[config.mk]
export PLATFORM = asap7
export DESIGN_NAME = wdt_multi
export DESIGN_NICKNAME = d
export VERILOG_FILES = /design/src/rtl/wdt_multi.sv
export SDC_FILE = /design/constraint.sdc
export NUM_CORES = 1
export LEC_CHECK = 0
export CORE_MARGIN = 0.75
export CORE_UTILIZATION = 64
export CORNER = BC
export CTS_CLUSTER_DIAMETER = 50
export DETAILED_ROUTE_END_ITERATION = 6
export DONT_BUFFER_PORTS = 1
export GPL_TIMING_DRIVEN = 1
export MAX_ROUTING_LAYER = M5
export PLACE_DENSITY = 0.87
export SLEW_MARGIN = 20
export SYNTH_ARGS = -nofsm -noshare
export SYNTH_HDL_FRONTEND = slang
export SYNTH_SLANG_ARGS = --single-unit
[constraint.sdc]
# times in ps, capacitances in fF
create_clock -name clk -period 440 [get_ports clk]
set_input_delay 22 -clock clk [delete_from_list [all_inputs] [get_ports clk]]
set_output_delay 22 -clock clk [all_outputs]
set_load 10 [all_outputs]
[src/rtl/wdt_multi.sv]
// wdt_multi: NUM_CH independent watchdog timers behind one valid/ready command port,
// with expiry events queued onto a valid/ready irq port. Define WDT_RESET_REQ_EN for grace-timed rst_req.
module wdt_multi #(
  parameter int          NUM_CH = 4,
  parameter int          CNT_W  = 32,
  parameter int unsigned GRACE  = 16,
  parameter int          CH_W   = (NUM_CH > 1) ? $clog2(NUM_CH) : 1
) (
  input  logic              clk,
  input  logic              rst,
  input  logic              cmd_valid,
  output logic              cmd_ready,
  input  logic [1:0]        cmd_op,
  input  logic [CH_W-1:0]   cmd_ch,
  input  logic [CNT_W-1:0]  cmd_data,
  output logic              irq_valid,
  input  logic              irq_ready,
  output logic [CH_W-1:0]   irq_ch,
  output logic [NUM_CH-1:0] expired,
  output logic [NUM_CH-1:0] rst_req
);

  typedef enum logic [1:0] {
    ST_IDLE    = 2'd0,
    ST_COUNT   = 2'd1,
    ST_EXPIRED = 2'd2
  } ch_state_e;

  localparam logic [1:0] OP_ENABLE  = 2'd0;
  localparam logic [1:0] OP_DISABLE = 2'd1;
  localparam logic [1:0] OP_KICK    = 2'd2;
  localparam logic [1:0] OP_LOAD    = 2'd3;

`ifdef WDT_RESET_REQ_EN
  localparam logic [CNT_W-1:0] GRACE_C = CNT_W'(GRACE);
`else
  logic [31:0] grace_unused;
  assign grace_unused = GRACE;
`endif

  logic              cmd_fire;
  logic [NUM_CH-1:0] expire_set;

  assign cmd_ready = !rst;
  assign cmd_fire  = cmd_valid && cmd_ready;

  for (genvar gi = 0; gi < NUM_CH; gi++) begin : g_ch
    ch_state_e        state_q, state_d;
    logic [CNT_W-1:0] cnt_q, cnt_d;
    logic [CNT_W-1:0] limit_q, limit_d;
    logic             hit;
    logic             set_ev;

    assign hit = cmd_fire && (cmd_ch == CH_W'(gi));

    always_comb begin
      state_d = state_q;
      cnt_d   = cnt_q;
      limit_d = limit_q;
      set_ev  = 1'b0;
      unique case (state_q)
        ST_IDLE: begin
          cnt_d = '0;
          if (hit && cmd_op == OP_ENABLE) state_d = ST_COUNT;
        end
        ST_COUNT: begin
          // A kick landing on the expiry edge wins, so the compare uses the pre-LOAD limit.
          if (hit && cmd_op == OP_KICK) begin
            cnt_d = '0;
          end else if (cnt_q >= limit_q) begin
            state_d = ST_EXPIRED;
            cnt_d   = '0;
            set_ev  = 1'b1;
          end else begin
            cnt_d = cnt_q + CNT_W'(1);
          end
        end
        ST_EXPIRED: begin
`ifdef WDT_RESET_REQ_EN
          if (cnt_q < GRACE_C) cnt_d = cnt_q + CNT_W'(1);
`else
          cnt_d = '0;
`endif
        end
        default: begin
          state_d = ST_IDLE;
          cnt_d   = '0;
        end
      endcase
      if (hit && cmd_op == OP_LOAD) limit_d = cmd_data;
      if (hit && cmd_op == OP_DISABLE) begin
        state_d = ST_IDLE;
        cnt_d   = '0;
        set_ev  = 1'b0;
      end
    end

    always_ff @(posedge clk) begin
      if (rst) begin
        state_q <= ST_IDLE;
        cnt_q   <= '0;
        limit_q <= '0;
      end else begin
        state_q <= state_d;
        cnt_q   <= cnt_d;
        limit_q <= limit_d;
      end
    end

    assign expire_set[gi] = set_ev;
    assign expired[gi]    = (state_q == ST_EXPIRED);
`ifdef WDT_RESET_REQ_EN
    assign rst_req[gi]    = (state_q == ST_EXPIRED) && (cnt_q == GRACE_C);
`endif
  end

`ifndef WDT_RESET_REQ_EN
  assign rst_req = '0;
`endif

  logic [NUM_CH-1:0] pending_q, pending_d;
  logic [NUM_CH-1:0] pick, clr;
  logic              found;
  logic [CH_W-1:0]   sel;
  logic              slot_free;
  logic              irq_valid_q, irq_valid_d;
  logic [CH_W-1:0]   irq_ch_q, irq_ch_d;

  // Scan downwards so the last hit is the lowest-index pending channel.
  always_comb begin
    found = 1'b0;
    sel   = '0;
    pick  = '0;
    for (int i = NUM_CH - 1; i >= 0; i--) begin
      if (pending_q[i]) begin
        found   = 1'b1;
        sel     = CH_W'(i);
        pick    = '0;
        pick[i] = 1'b1;
      end
    end
  end

  always_comb begin
    slot_free   = !irq_valid_q || irq_ready;
    irq_valid_d = irq_valid_q;
    irq_ch_d    = irq_ch_q;
    clr         = '0;
    if (slot_free) begin
      irq_valid_d = found;
      if (found) begin
        irq_ch_d = sel;
        clr      = pick;
      end
    end
    // New expiries are OR-ed in after the clear so an event on the pop edge is never lost.
    pending_d = (pending_q & ~clr) | expire_set;
  end

  always_ff @(posedge clk) begin
    if (rst) begin
      pending_q   <= '0;
      irq_valid_q <= 1'b0;
      irq_ch_q    <= '0;
    end else begin
      pending_q   <= pending_d;
      irq_valid_q <= irq_valid_d;
      irq_ch_q    <= irq_ch_d;
    end
  end

  assign irq_valid = irq_valid_q;
  assign irq_ch    = irq_ch_q;

endmodule

---- Word level (Yosys, flattened, before mapping) ----
Index checks and enable logic that the tools add are counted.
word-level totals
  register bits ........................... 271
  input bits .............................. 40
  output and inout bits ................... 12
operators by class
  add/sub/neg operators ................... 4
  $lt $le $gt $ge ......................... 4
  equality and inequality tests ........... 26
  muxes and demuxes ....................... 46
  bitwise gates (word level) .............. 11
  reduce and logical (&&, ||, !) cells .... 43
operator list
  operator                                              count
  adder 32 x 1 -> 32 bit (second input constant)        4
  >= comparator 32 bit                                  4
  2-to-1 mux 2 bit                                      16
  2-to-1 mux 4 bit                                      6
  != test 2 bit (second input constant)                 12
  case mux 2 bit (3 select lines)                       4
  logical AND 1 bit                                     21
  2-to-1 mux 1 bit                                      20
  OR reduction 5 bit                                    4
  equality test 2 bit (second input constant)           8
  AND reduction 4 bit                                   4
  equality test 2 x 1 -> 1 bit (second input constant)  6
  logical NOT 2 bit                                     6
  NOT 1 bit                                             8
  OR reduction 2 bit                                    4
  bitwise AND 4 bit                                     1
  NOT 4 bit                                             1
  OR 4 bit                                              1
  logical NOT 1 bit                                     2
  AND reduction 2 bit                                   1
  logical OR 1 bit                                      1

---- Depth between registers and ports, before layout ----
Gate-level depths: netlist of run 1.
  depth after elaboration ................. 9
  depth in mapped cells ................... 10
  mapped depth without buffers ............ 8

---- Least setup slack after synthesis of run 1 ----
Ideal clock, no wire load.
  kind .................................... reg-to-reg
  from .................................... reg g_ch[0].cnt_q[1]
  to ...................................... reg g_ch[0].cnt_q[31]
  library setup time ...................... 15.0 ps
  data arrival time ....................... 314.4 ps
  required time ........................... 425.0 ps
  path slack .............................. 110.5 ps
  cell stages (with the launch flop) ...... 9
  path buffers ............................ 0
  period minus slack after synthesis ...... 329.5 ps
  path through ............................ DFFHQNx1 OR4x2 OR5x1 OR4x1 OR5x1 OR5x1 OR3x2 OAI21x1 AND2x2
between the ends
  cells in the longest elaborated chain, start to end .. 2
  elaborated cells between the ends (all ways) .. 3
  classes of those cells .................. add/sub: 1; order compare: 1; reduce/logical: 1
RTL lines
  what                                 line  RTL
  start, declared                      49    logic [CNT_W-1:0] cnt_q, cnt_d;
  start signal, assigned               105   cnt_q <= cnt_d;
  >= comparator 32 bit                 70    end else if (cnt_q >= limit_q) begin
  OR reduction 5 bit (no source line)  --
Parallel ways exist; a longest one is shown, timed or not.
A chain may end at the register's enable or synchronous reset.

---- Final worst setup path of run 1 ----
  from .................................... reg g_ch[1].cnt_q[1]
  to ...................................... reg g_ch[1].cnt_q[30]
between the ends
  cells in the longest elaborated chain, start to end .. 2
  elaborated cells between the ends (all ways) .. 3
  classes of those cells .................. add/sub: 1; order compare: 1; reduce/logical: 1
RTL lines
  what                                 line
  start, declared                      49
  start signal, assigned               105
  >= comparator 32 bit                 70
  OR reduction 5 bit (no source line)  --
Parallel ways exist; a longest one is shown, timed or not.

==> results of run 1 <==
[final timing paths]
kind / from / end / slack (ps) / cells past startpoint
min reg2reg: g_ch[3].state_q[1] / g_ch[3].state_q[1] / 40 / 1
max: g_ch[1].cnt_q[1] / g_ch[1].cnt_q[30] / 92 / 8
max reg2reg: g_ch[1].cnt_q[1] / g_ch[1].cnt_q[30] / 92 / 8
min: cmd_data[8] / g_ch[1].limit_q[8] / 3 / 4
[logic make-up (layout without fill, tap and decap cells)]
kind of cell               after synthesis  in the layout  synth area share
and+or+nand+nor                        512            512             0.229
AOI/OAI and AO/OA                      391            391             0.231
DFF                                    271            271             0.392
buffers and inverters                  249            433            0.0640
xor gates and xnor gates                93             93            0.0742
adders and majority gates               15             15           0.00977
other                                    1              4          0.000217
[sequential cells by signal (all words and copies together), names as in the netlist]
signal / count
g_ch.cnt_q: 128
g_ch.limit_q: 128
g_ch.state_q: 8
pending_q: 4
irq_ch: 2
irq_valid: 1
[routing by layer]
metal | part of all wire | track usage | vias to the layer above
M4 | 0.11 | 0.0209 | 133
M3 | 0.50 | 0.269 | 829
M7 | 0 | - | -
M5 | 0.027 | 0.0249 | 0
M6 | 0 | - | 0
M2 | 0.36 | 0.313 | 7813
M1 | - | - | 5672
[cells in the mapped netlist, types with 12 or more instances]
cell type | count | area share
AO22x1 | 39 | 0.025
XNOR2x2 | 58 | 0.046
DFFHQNx1 | 271 | 0.39
AND3x1 | 95 | 0.041
MAJx2 | 15 | 0.0098
AND2x2 | 63 | 0.027
NAND2x1 | 181 | 0.079
AO21x1 | 65 | 0.028
OR5x1 | 15 | 0.0087
OR4x1 | 30 | 0.015
XOR2x2 | 33 | 0.026
OR3x1 | 51 | 0.022
NOR2x1 | 13 | 0.0056
OR2x2 | 46 | 0.020
AO221x1 | 12 | 0.0087
OA211x2 | 155 | 0.090
AOI22x1 | 13 | 0.0094
INVx1 | 181 | 0.039
OA21x2 | 16 | 0.0081
BUFx2 | 66 | 0.024
OAI21x1 | 43 | 0.025
[power groups by stage]
stage	clock network, mW	logic, mW	registers [mW]
final	0.822	0.127	0.950
after detailed placement	0	0.0845	0.979
after global placement	0	0.0835	0.979
after global routing	0.853	0.132	0.950
after floorplan	0	0.0804	0.978
after CTS	0.823	0.126	0.950
[stage by stage]
| step | power (mW) | instance area, sq um |
|---|---|---|
| floorplan | 1.06 | 202 |
| finish | 1.90 | 224 |
| CTS | 1.90 | 224 |
| detailed placement | 1.06 | 201 |
| global route | 1.93 | 224 |
| global placement | 1.06 | 201 |
[worst max-delay path, cell delays in order, from the launching register on]
cell      delay [ps]
DFFHQNx1          50
OR4x1             48
OR4x1             42
OR5x1             53
OR5x1             49
OR5x1             42
OR2x2             25
XNOR2x1            9
AND2x2            16
[cell type report]
| class | instances | area share |
|---|---|---|
| clock buffer | 60 | 0.0386 |
| clock inverter | 1 | 0.00156 |
| inverter | 181 | 0.0355 |
| multi-input combinational | 1011 | 0.490 |
| sequential | 271 | 0.353 |
| tap | 130 | 0.0170 |
| tie | 4 | 0.000782 |
| timing repair buffer | 191 | 0.0634 |
[what timing repair did]
| action | 4_1_cts | 5_1_grt |
|---|---|---|
| endpoints found under the hold margin | 143 | 0 |
| hold buffers | 181 | 0 |
| endpoints found under the setup margin | 0 | 0 |
==> parameters.txt, run 1 <==
Parameter                              Value

Timing
  Unrepaired setup endpoints after global routing    false
  Slew at the pin with the worst max-slew slack    158 ps
  Fin Hold WS    between 2 and 3 ps
  Final period demand of the worst path    348 ps
  Final setup skew    around 6.3 ps
  Ratio of final minimum period to clock period    0.792
  Fmax achieved    roughly 2.9 GHz
  Final worst slack    91.7 ps
  Summed negative setup slack over all endpoints    0 ps
  Headroom to the max-slew limit    0.507
  Pins Over Slew Limit    0
  Final-report hold violation count    0
  Setup-violating endpoint count in the final report    0

Synth
  Portion of the post-synthesis area used by sequential elements    0.392
  Synthesis Warnings    1
  Instance count of the mapped netlist    about 1,500
  Number of synthesized register bits    ~270
  Count of cell types in the netlist    40
  Syn Std Cell Area    between 200 and 250 sq um
  Async S/R FF share, synth    0
  Dominant register cell in the synthesized netlist    DFFHQNx1
  Mean cell area of the mapped netlist    0.132 sq um

Placement
  Worst setup timing slack at the placement stage    around 93 ps
  Total half-perimeter wirelength after legalization and detailed placement    between 2 and 3 mm
  Total of buffers placed on input and output ports    0
  Number of placed instances, taps included    roughly 1,600
  Final Wtd Congestion    between 0.6 and 0.7

Cells and area
  Register area    a little under 80 sq um
  Final Core Density    0.719
  Antenna cells    0
  Count of filler cells inserted in the layout    between 1,000 and 1,500
  Leading cell type in the layout, fill and taps excluded    DFFHQNx1
  Area Growth Syn to Fin    11.0%
  Commonest cells after routing, fill and taps aside    DFFHQNx1 (271), BUFx2 (190), NAND2x1 (181)
  Area of combinational cells with multiple inputs    110 sq um
  Non-filler instance count after layout    between 1,500 and 2,000
  Layout net count    about 1,700
  Proportion of layout cells with a drive suffix above 1    0.388

Global routing
  Remaining global-route overflow    0
  Vias in the first global route    13,146
  Pin count of the biggest net entering global routing    98
  Global-route usage over all layers    0.169
  First-pass GRT wire length    6.33 mm

Hold path
  Worst hold path type    primary input to flip-flop

Clock tree
  Clock latency on the worst-skew pair    between 70 and 80 ps
  Number of H-tree levels    2
  Post-CTS setup buffer count    0
  Resized Gates After CTS    0
  Sinks on the clock net    roughly 270
  TritonCTS Buffers    34
  CTS tree    done
  CTS Root Cell    BUFx4
  Bufs on Longest Clock Path    3
  Clock transition time at the flip-flop clock pins of the worst setup and hold paths    about 12 ps

Detailed routing
  Overall via count from detail_route    ~14,000
  Iteration-0 DRC count of the detailed router    between 400 and 500
  Total routed wirelength    about 4.0 mm
  M3 Routed Length    roughly 2 mm
  Routed length on M4    between 400 and 500 um
  M2 wire length    1.45 mm
  Remaining antenna violation count after routing    0
  Wire length per cell after detailed routing    2.16 um
  Drt drc    0
  Routed via count divided by cell count    about 7.8
  First drt pass iteration count    4

Worst setup path
  Worst Setup Start Kind    flip-flop
  Data required time at the worst endpoint    between 400 and 500 ps
  Type of destination of the critical path    flip-flop
  Worst setup path category    flip-flop to flip-flop
  Data arrival at the endpoint of the critical path    408 ps
  Crit Path Max Fanout    8

Power
  Switching power    roughly 0.42 mW
  Gate power share    0.067
  Power density relative to cell area    roughly 8500 mW/mm^2
  Sequential group share of total power    0.500
  Portion of total power attributed to the clock network    0.433
  Static Leakage    152 nW
  Cell-internal power    1.48 mW
  Worst supply voltage drop on vdd    between 2 and 3 mV
  Sw Share    0.221

Die
  Die Height    between 15 and 20 um
  Top-level port count    52
  Initial core utilization    0.648
  Core Box Area    just over 300 sq um
  Width of the die    around 19 um
  Number of rows in the core area    between 60 and 70
  Total die area    between 300 and 400 sq um

Flow run
  Max-Cap Viols    0

Outcome
  Run status    finished clean
(Power assumes the default switching activity.)
==> inputs of run 2 (changes only) <==
==> constraint.sdc (replaced) <==
# times in ps, capacitances in fF
create_clock -name clk -period 355 [get_ports clk]
set_input_delay 17.75 -clock clk [delete_from_list [all_inputs] [get_ports clk]]
set_output_delay 17.75 -clock clk [all_outputs]
set_load 10 [all_outputs]
==> run 2 against run 1 <==
Cell count grew 2.9%; critical endpoint is now g_ch[3].cnt_q[30]; setup slack lost 70 ps; count of clock-buffer cells in the layout shrank 8; first-iteration DRC count grew 1.6%; combinational power grew 29%; hold slack lost 0.070 ps; clock power grew 33%; sequential share of layout area shrank 0.76 points; highest routed layer unchanged; non-clock buffer count grew 60; sequential power grew 24%; critical path depth is the same; final area grew 2.2%; largest cell class unchanged.
==> parameters.txt, run 2 (synthesis gave the netlist of run 1 again) <==
Parameter                              Value

Outcome
  Run status    finished clean

Die
  Width of the die    19.2 um (unchanged)
  Initial core utilization    0.648 (unchanged)
  Die Height    19.2 um (unchanged)
  Number of rows in the core area    65 (unchanged)
  Top-level port count    52 (unchanged)
  Total die area    370 sq um (unchanged)
  Core Box Area    311 sq um (unchanged)

Global routing
  Pin count of the biggest net entering global routing    134 (+37%)
  Remaining global-route overflow    0 (unchanged)
  Vias in the first global route    13,567 (+3.2%)
  First-pass GRT wire length    6.50 mm (+2.7%)
  Global-route usage over all layers    0.173 (+0.00460)

Power
  Total power after layout    2.43 mW (+28%)
  Sw Share    0.216 (-0.00540)
  Power density relative to cell area    10,600 mW/mm^2 (+25%)
  Gate power share    0.067 (about the same)
  Cell-internal power    1.91 mW (+29%)
  Switching power    0.524 mW (+25%)
  Worst supply voltage drop on vdd    3.17 mV (+17%)
  Sequential group share of total power    0.484 (-0.016)
  Static Leakage    158 nW (+3.8%)
  Portion of total power attributed to the clock network    0.449 (+0.016)

Worst setup path
  Crit Path Max Fanout    7 (-1)
  Reg2Reg Capture Point    g_ch[3].cnt_q[30]
  Data arrival at the endpoint of the critical path    402 ps (-5 ps)
  Type of destination of the critical path    flip-flop
  Depth of the worst register-to-register path    8 (unchanged)
  Register-to-register path setup slack    22 ps (-70 ps)
  Worst Setup Start Kind    flip-flop
  Data required time at the worst endpoint    424 ps (-75 ps)
  Launching point of the worst reg2reg path    g_ch[3].cnt_q[2]
  Worst setup path category    flip-flop to flip-flop

Timing
  Slew at the pin with the worst max-slew slack    137 ps (-21.0 ps)
  Unrepaired setup endpoints after global routing    false
  Final-report hold violation count    0 (unchanged)
  Headroom to the max-slew limit    0.572 (+0.0656)
  Setup-violating endpoint count in the final report    0 (unchanged)
  Final setup skew    6.26 ps (-0.0544 ps)
  Fin Hold WS    2.87 ps (-0.0702 ps)
  Ratio of final minimum period to clock period    0.938 (+0.146)
  Final period demand of the worst path    333 ps (-15.5 ps)
  Final worst slack    22.1 ps (-69.5 ps)
  Pins Over Slew Limit    0 (unchanged)
  Summed negative setup slack over all endpoints    0 ps (unchanged)
  Fmax achieved    3.00 GHz (+4.7%)

Detailed routing
  Drt drc    0 (unchanged)
  Total routed wirelength    4.12 mm (+3.2%)
  Iteration-0 DRC count of the detailed router    440 (+1.6%)
  Overall via count from detail_route    14,716 (+1.9%)
  Wire length per cell after detailed routing    2.16 um (+0.28%)
  Remaining antenna violation count after routing    0 (unchanged)
  First drt pass iteration count    4 (unchanged)
  Routed via count divided by cell count    7.73 (-1.0%)

Cells and area
  Area Growth Syn to Fin    13.4%
  Commonest cells after routing, fill and taps aside    DFFHQNx1 (271), BUFx2 (231), NAND2x1 (181)
  Proportion of layout cells with a drive suffix above 1    0.407 (+0.0186)
  Non-filler instance count after layout    1,903 (+2.9%)
  Antenna cells    0 (unchanged)
  Layout net count    1,791 (+3.3%)
  Leading cell type in the layout, fill and taps excluded    DFFHQNx1
  Regs by FF count    g_ch.cnt_q (128), g_ch.limit_q (128), g_ch.state_q (8)

Clock tree
  Bufs on Longest Clock Path    3 (unchanged)
  Number of H-tree levels    1 (-1)
  Resized Gates After CTS    0 (unchanged)
  CTS tree    done
  Sinks on the clock net    271 (unchanged)
  TritonCTS Buffers    31 (-8.8%)
  CTS Root Cell    BUFx4
  Post-CTS setup buffer count    0 (unchanged)
  Clock transition time at the flip-flop clock pins of the worst setup and hold paths    14 ps (+2 ps)
  Clock latency on the worst-skew pair    78 ps (+7 ps)

Placement
  Total of buffers placed on input and output ports    0 (unchanged)
  Number of placed instances, taps included    1,621 (+0.87%)
  Final Wtd Congestion    0.633 (+2.0%)
  Worst setup timing slack at the placement stage    26.0 ps (-66.5 ps)
  Total half-perimeter wirelength after legalization and detailed placement    2.61 mm (-0.48%)

Hold path
  Worst-case hold path end point    g_ch[2].limit_q[30]
  Hold-critical path depth    5 (+1)
  Worst hold path type    primary input to flip-flop
  Origin of the worst min-delay path    cmd_data[30]

Flow run
  Max-Cap Viols    0 (unchanged)
==> run 2: layer usage <==
layer  global-route usage  vias up  wire, um
M3                  0.282      890      2100
M4                 0.0253      130       476
M2                  0.314     7912      1440
M1                      -     5784         -
M7                      -        -         0
M5                 0.0215        0       108
M6                      -        0         0
==> run 2: final cells by class <==
type | instances | area (sq um)
flip-flops and latches | 271 | 79.0
fillers | 1294 | 82.3
inverters | 181 | 7.93
clock buffers | 52 | 8.97
tie cells | 4 | 0.175
repair buffers | 251 | 18.9
multi-input cells | 1011 | 110
clock inverters | 3 | 0.248
well taps | 130 | 3.79
==> run 2: worst max-delay path: stages, from the launching register on <==
cell and delay, ps:
DFFHQNx1 49, OR5x1 50, OR3x1 37, OR4x1 47, OR3x1 36, OR5x1 42, OR2x2 24, XOR2x2 25
AND2x2 14
==> run 2: what timing repair did <==
item | CTS | global route
hold endpoints to repair | 150 | 2
hold buffers | 225 | 2
endpoints found under the setup margin | 0 | 0
==> run 2: per-stage QoR <==
| stage | instance area, sq um | utilization |
|---|---|---|
| 2_1_floorplan | 202 | - |
| 3_3_place_gp | 203 | 0.652 |
| 3_5_place_dp | 203 | 0.652 |
| 4_1_cts | 228 | 0.735 |
| 5_1_grt | 229 | 0.735 |
| 6_report | 229 | 0.735 |
==> run 2: worst max path at each step <==
stage / endpoint / from
2_1_floorplan: g_ch[0].cnt_q[31] / g_ch[0].cnt_q[1]
3_3_place_gp: g_ch[3].cnt_q[30] / g_ch[3].cnt_q[2]
3_5_place_dp: g_ch[3].cnt_q[30] / g_ch[3].cnt_q[2]
4_1_cts: g_ch[3].cnt_q[30] / g_ch[3].cnt_q[2]
5_1_grt: g_ch[3].cnt_q[30] / g_ch[3].cnt_q[3]
6_report: g_ch[3].cnt_q[30] / g_ch[3].cnt_q[2]
==> run 2: power groups by stage <==
stage / Sequential (mW) / Clock [mW] / Combinational, mW
after floorplan: 1.21 / 0 / 0.0996
final: 1.18 / 1.09 / 0.164
after CTS: 1.18 / 1.09 / 0.160
after global routing: 1.18 / 1.13 / 0.169
after detailed placement: 1.21 / 0 / 0.105
after global placement: 1.21 / 0 / 0.104
==> inputs of run 3 (changes only) <==
--- a/config.mk
+++ b/config.mk
@@ -6,14 +6,14 @@
 export NUM_CORES = 1
 export LEC_CHECK = 0
 export CORE_MARGIN = 0.75
-export CORE_UTILIZATION = 64
+export CORE_UTILIZATION = 40
 export CORNER = BC
 export CTS_CLUSTER_DIAMETER = 50
 export DETAILED_ROUTE_END_ITERATION = 6
 export DONT_BUFFER_PORTS = 1
 export GPL_TIMING_DRIVEN = 1
 export MAX_ROUTING_LAYER = M5
-export PLACE_DENSITY = 0.87
+export PLACE_DENSITY = 0.62
 export SLEW_MARGIN = 20
 export SYNTH_ARGS = -nofsm -noshare
 export SYNTH_HDL_FRONTEND = slang
==> run 3 against run 2 <==
Combinational power is 4% lower; sequential share of layout area grew 0.62 points; die area increased by 55%.
==> parameters.txt, run 3 (synthesis gave the netlist of run 1 again) <==
Parameter                              Value

Power
  Worst supply voltage drop on vdd    5.53 mV (+74%)
  Power density relative to cell area    10,000 mW/mm^2 (-5.9%)
  Static Leakage    155 nW (-2.1%)

Timing
  Setup-violating endpoint count in the final report    0 (unchanged)
  Slew at the pin with the worst max-slew slack    169 ps (+32.4 ps)
  Fin Hold WS    5.78 ps (+2.91 ps)
  Summed negative setup slack over all endpoints    0 ps (unchanged)
  Final worst slack    25.8 ps (+3.62 ps)
  Final period demand of the worst path    329 ps (-3.62 ps)
  Final-report hold violation count    0 (unchanged)
  Unrepaired setup endpoints after global routing    false
  Headroom to the max-slew limit    0.471 (-0.101)
  Ratio of final minimum period to clock period    0.927 (-0.0102)
  Fmax achieved    3.04 GHz (+1.1%)
  Pins Over Slew Limit    0 (unchanged)
  Final setup skew    7.12 ps (+0.859 ps)

Cells and area
  Layout net count    1,738 (-3.0%)
  Regs by FF count    g_ch.cnt_q (128), g_ch.limit_q (128), g_ch.state_q (8)
  Final Core Density    0.453 (-0.283)
  Proportion of layout cells with a drive suffix above 1    0.384 (-0.0229)
  Antenna cells    0 (unchanged)
  Commonest cells after routing, fill and taps aside    DFFHQNx1 (271), BUFx2 (186), NAND2x1 (181)
  Register area    79.0 sq um (unchanged)
  Area of combinational cells with multiple inputs    110 sq um (unchanged)
  Area Growth Syn to Fin    11.4%
  Count of filler cells inserted in the layout    2,418 (+87%)
  Leading cell type in the layout, fill and taps excluded    DFFHQNx1
  Non-filler instance count after layout    1,871 (-1.7%)

Detailed routing
  Routed length on M4    246 um (-48%)
  M3 Routed Length    1.91 mm (-8.9%)
  Drt drc    0 (unchanged)
  Remaining antenna violation count after routing    0 (unchanged)
  Routed via count divided by cell count    7.56 (-2.3%)
  Total routed wirelength    3.97 mm (-3.6%)
  First drt pass iteration count    4 (unchanged)
  Overall via count from detail_route    14,143 (-3.9%)
  Wire length per cell after detailed routing    2.12 um (-2.0%)
  M2 wire length    1.74 mm (+21%)
  Iteration-0 DRC count of the detailed router    391 (-11%)

Clock tree
  TritonCTS Buffers    16 (-48%)
  Post-CTS setup buffer count    0 (unchanged)
  CTS Root Cell    BUFx8
  Number of H-tree levels    1 (unchanged)
  Sinks on the clock net    271 (unchanged)
  Bufs on Longest Clock Path    3 (unchanged)
  Hold-fix buffers at CTS    184 (-18%)
  Resized Gates After CTS    0 (unchanged)
  Clock transition time at the flip-flop clock pins of the worst setup and hold paths    16 ps (+2 ps)
  Clock latency on the worst-skew pair    66 ps (-11 ps)
  CTS tree    done

Worst setup path
  Worst setup path category    flip-flop to flip-flop
  Data required time at the worst endpoint    412 ps (-12 ps)
  Worst Setup Start Kind    flip-flop
  Type of destination of the critical path    flip-flop
  Crit Path Max Fanout    7 (unchanged)
  Data arrival at the endpoint of the critical path    386 ps (-16 ps)

Global routing
  Global-route usage over all layers    0.106 (-0.0668)
  Pin count of the biggest net entering global routing    134 (unchanged)
  First-pass GRT wire length    6.32 mm (-2.8%)
  Vias in the first global route    12,906 (-4.9%)
  Remaining global-route overflow    0 (unchanged)

Die
  Initial core utilization    0.406 (-0.242)
  Top-level port count    52 (unchanged)
  Total die area    573 sq um (+55%)
  Number of rows in the core area    82 (+26%)
  Core Box Area    496 sq um (+60%)
  Width of the die    23.9 um (+24%)
  Die Height    23.9 um (+24%)

Placement
  Total of buffers placed on input and output ports    0 (unchanged)
  Worst setup timing slack at the placement stage    24.0 ps (-2.03 ps)
  Total half-perimeter wirelength after legalization and detailed placement    2.78 mm (+6.8%)
  Final Wtd Congestion    0.583 (-7.9%)
  Number of placed instances, taps included    1,659 (+2.3%)

Outcome
  Run status    finished clean

Flow run
  Max-Cap Viols    0 (unchanged)

Hold path
  Worst hold path type    primary input to flip-flop
## run 3: area by class of cell
| class | count | share of cell area |
|---|---|---|
| multi-input combinational | 1011 | 0.488 |
| sequential | 271 | 0.352 |
| timing repair buffer | 213 | 0.0725 |
| inverter | 181 | 0.0353 |
| clock buffer | 22 | 0.0272 |
| tap | 164 | 0.0213 |
| clock inverter | 5 | 0.00292 |
| tie | 4 | 0.000779 |
## run 3: worst paths after layout
kind	startpoint	end	slack, ps	cells after the start
worst min register to register	g_ch[1].state_q[0]	g_ch[1].state_q[0]	48	2
worst max register to register	g_ch[1].cnt_q[0]	g_ch[1].cnt_q[30]	26	8
worst max-delay path	g_ch[1].cnt_q[0]	g_ch[1].cnt_q[30]	26	8
worst min-delay path	cmd_ch[0]	g_ch[1].state_q[0]	6	5
## run 3: through the flow
stage / instance area, sq um / power [mW]
after floorplan: 202 / 1.31
after global placement: 204 / 1.32
after detailed placement: 204 / 1.32
after CTS: 224 / 2.26
after global routing: 225 / 2.29
final: 225 / 2.25
## run 3: layer usage
layer	up-vias	track usage	share of wire
M7	-	-	0
M6	0	-	0
M5	0	0.0122	0.017
M4	67	0.00990	0.062
M3	488	0.164	0.48
M2	7925	0.210	0.44
M1	5663	-	-
## run 3: report_power, final
part           leakage, nW  switching (mW)  internal (mW)
Clock                 6.41           0.425          0.493
Sequential            44.7         0.00960           1.16
Combinational          104          0.0822         0.0759
## run 3: critical path, stage by stage (launching register included)
cell      delay (ps)
DFFHQNx1          51
OR4x1             38
OR4x1             38
OR5x1             52
OR5x1             48
OR5x1             42
OR2x2             25
XNOR2x1            9
AND2x2            16
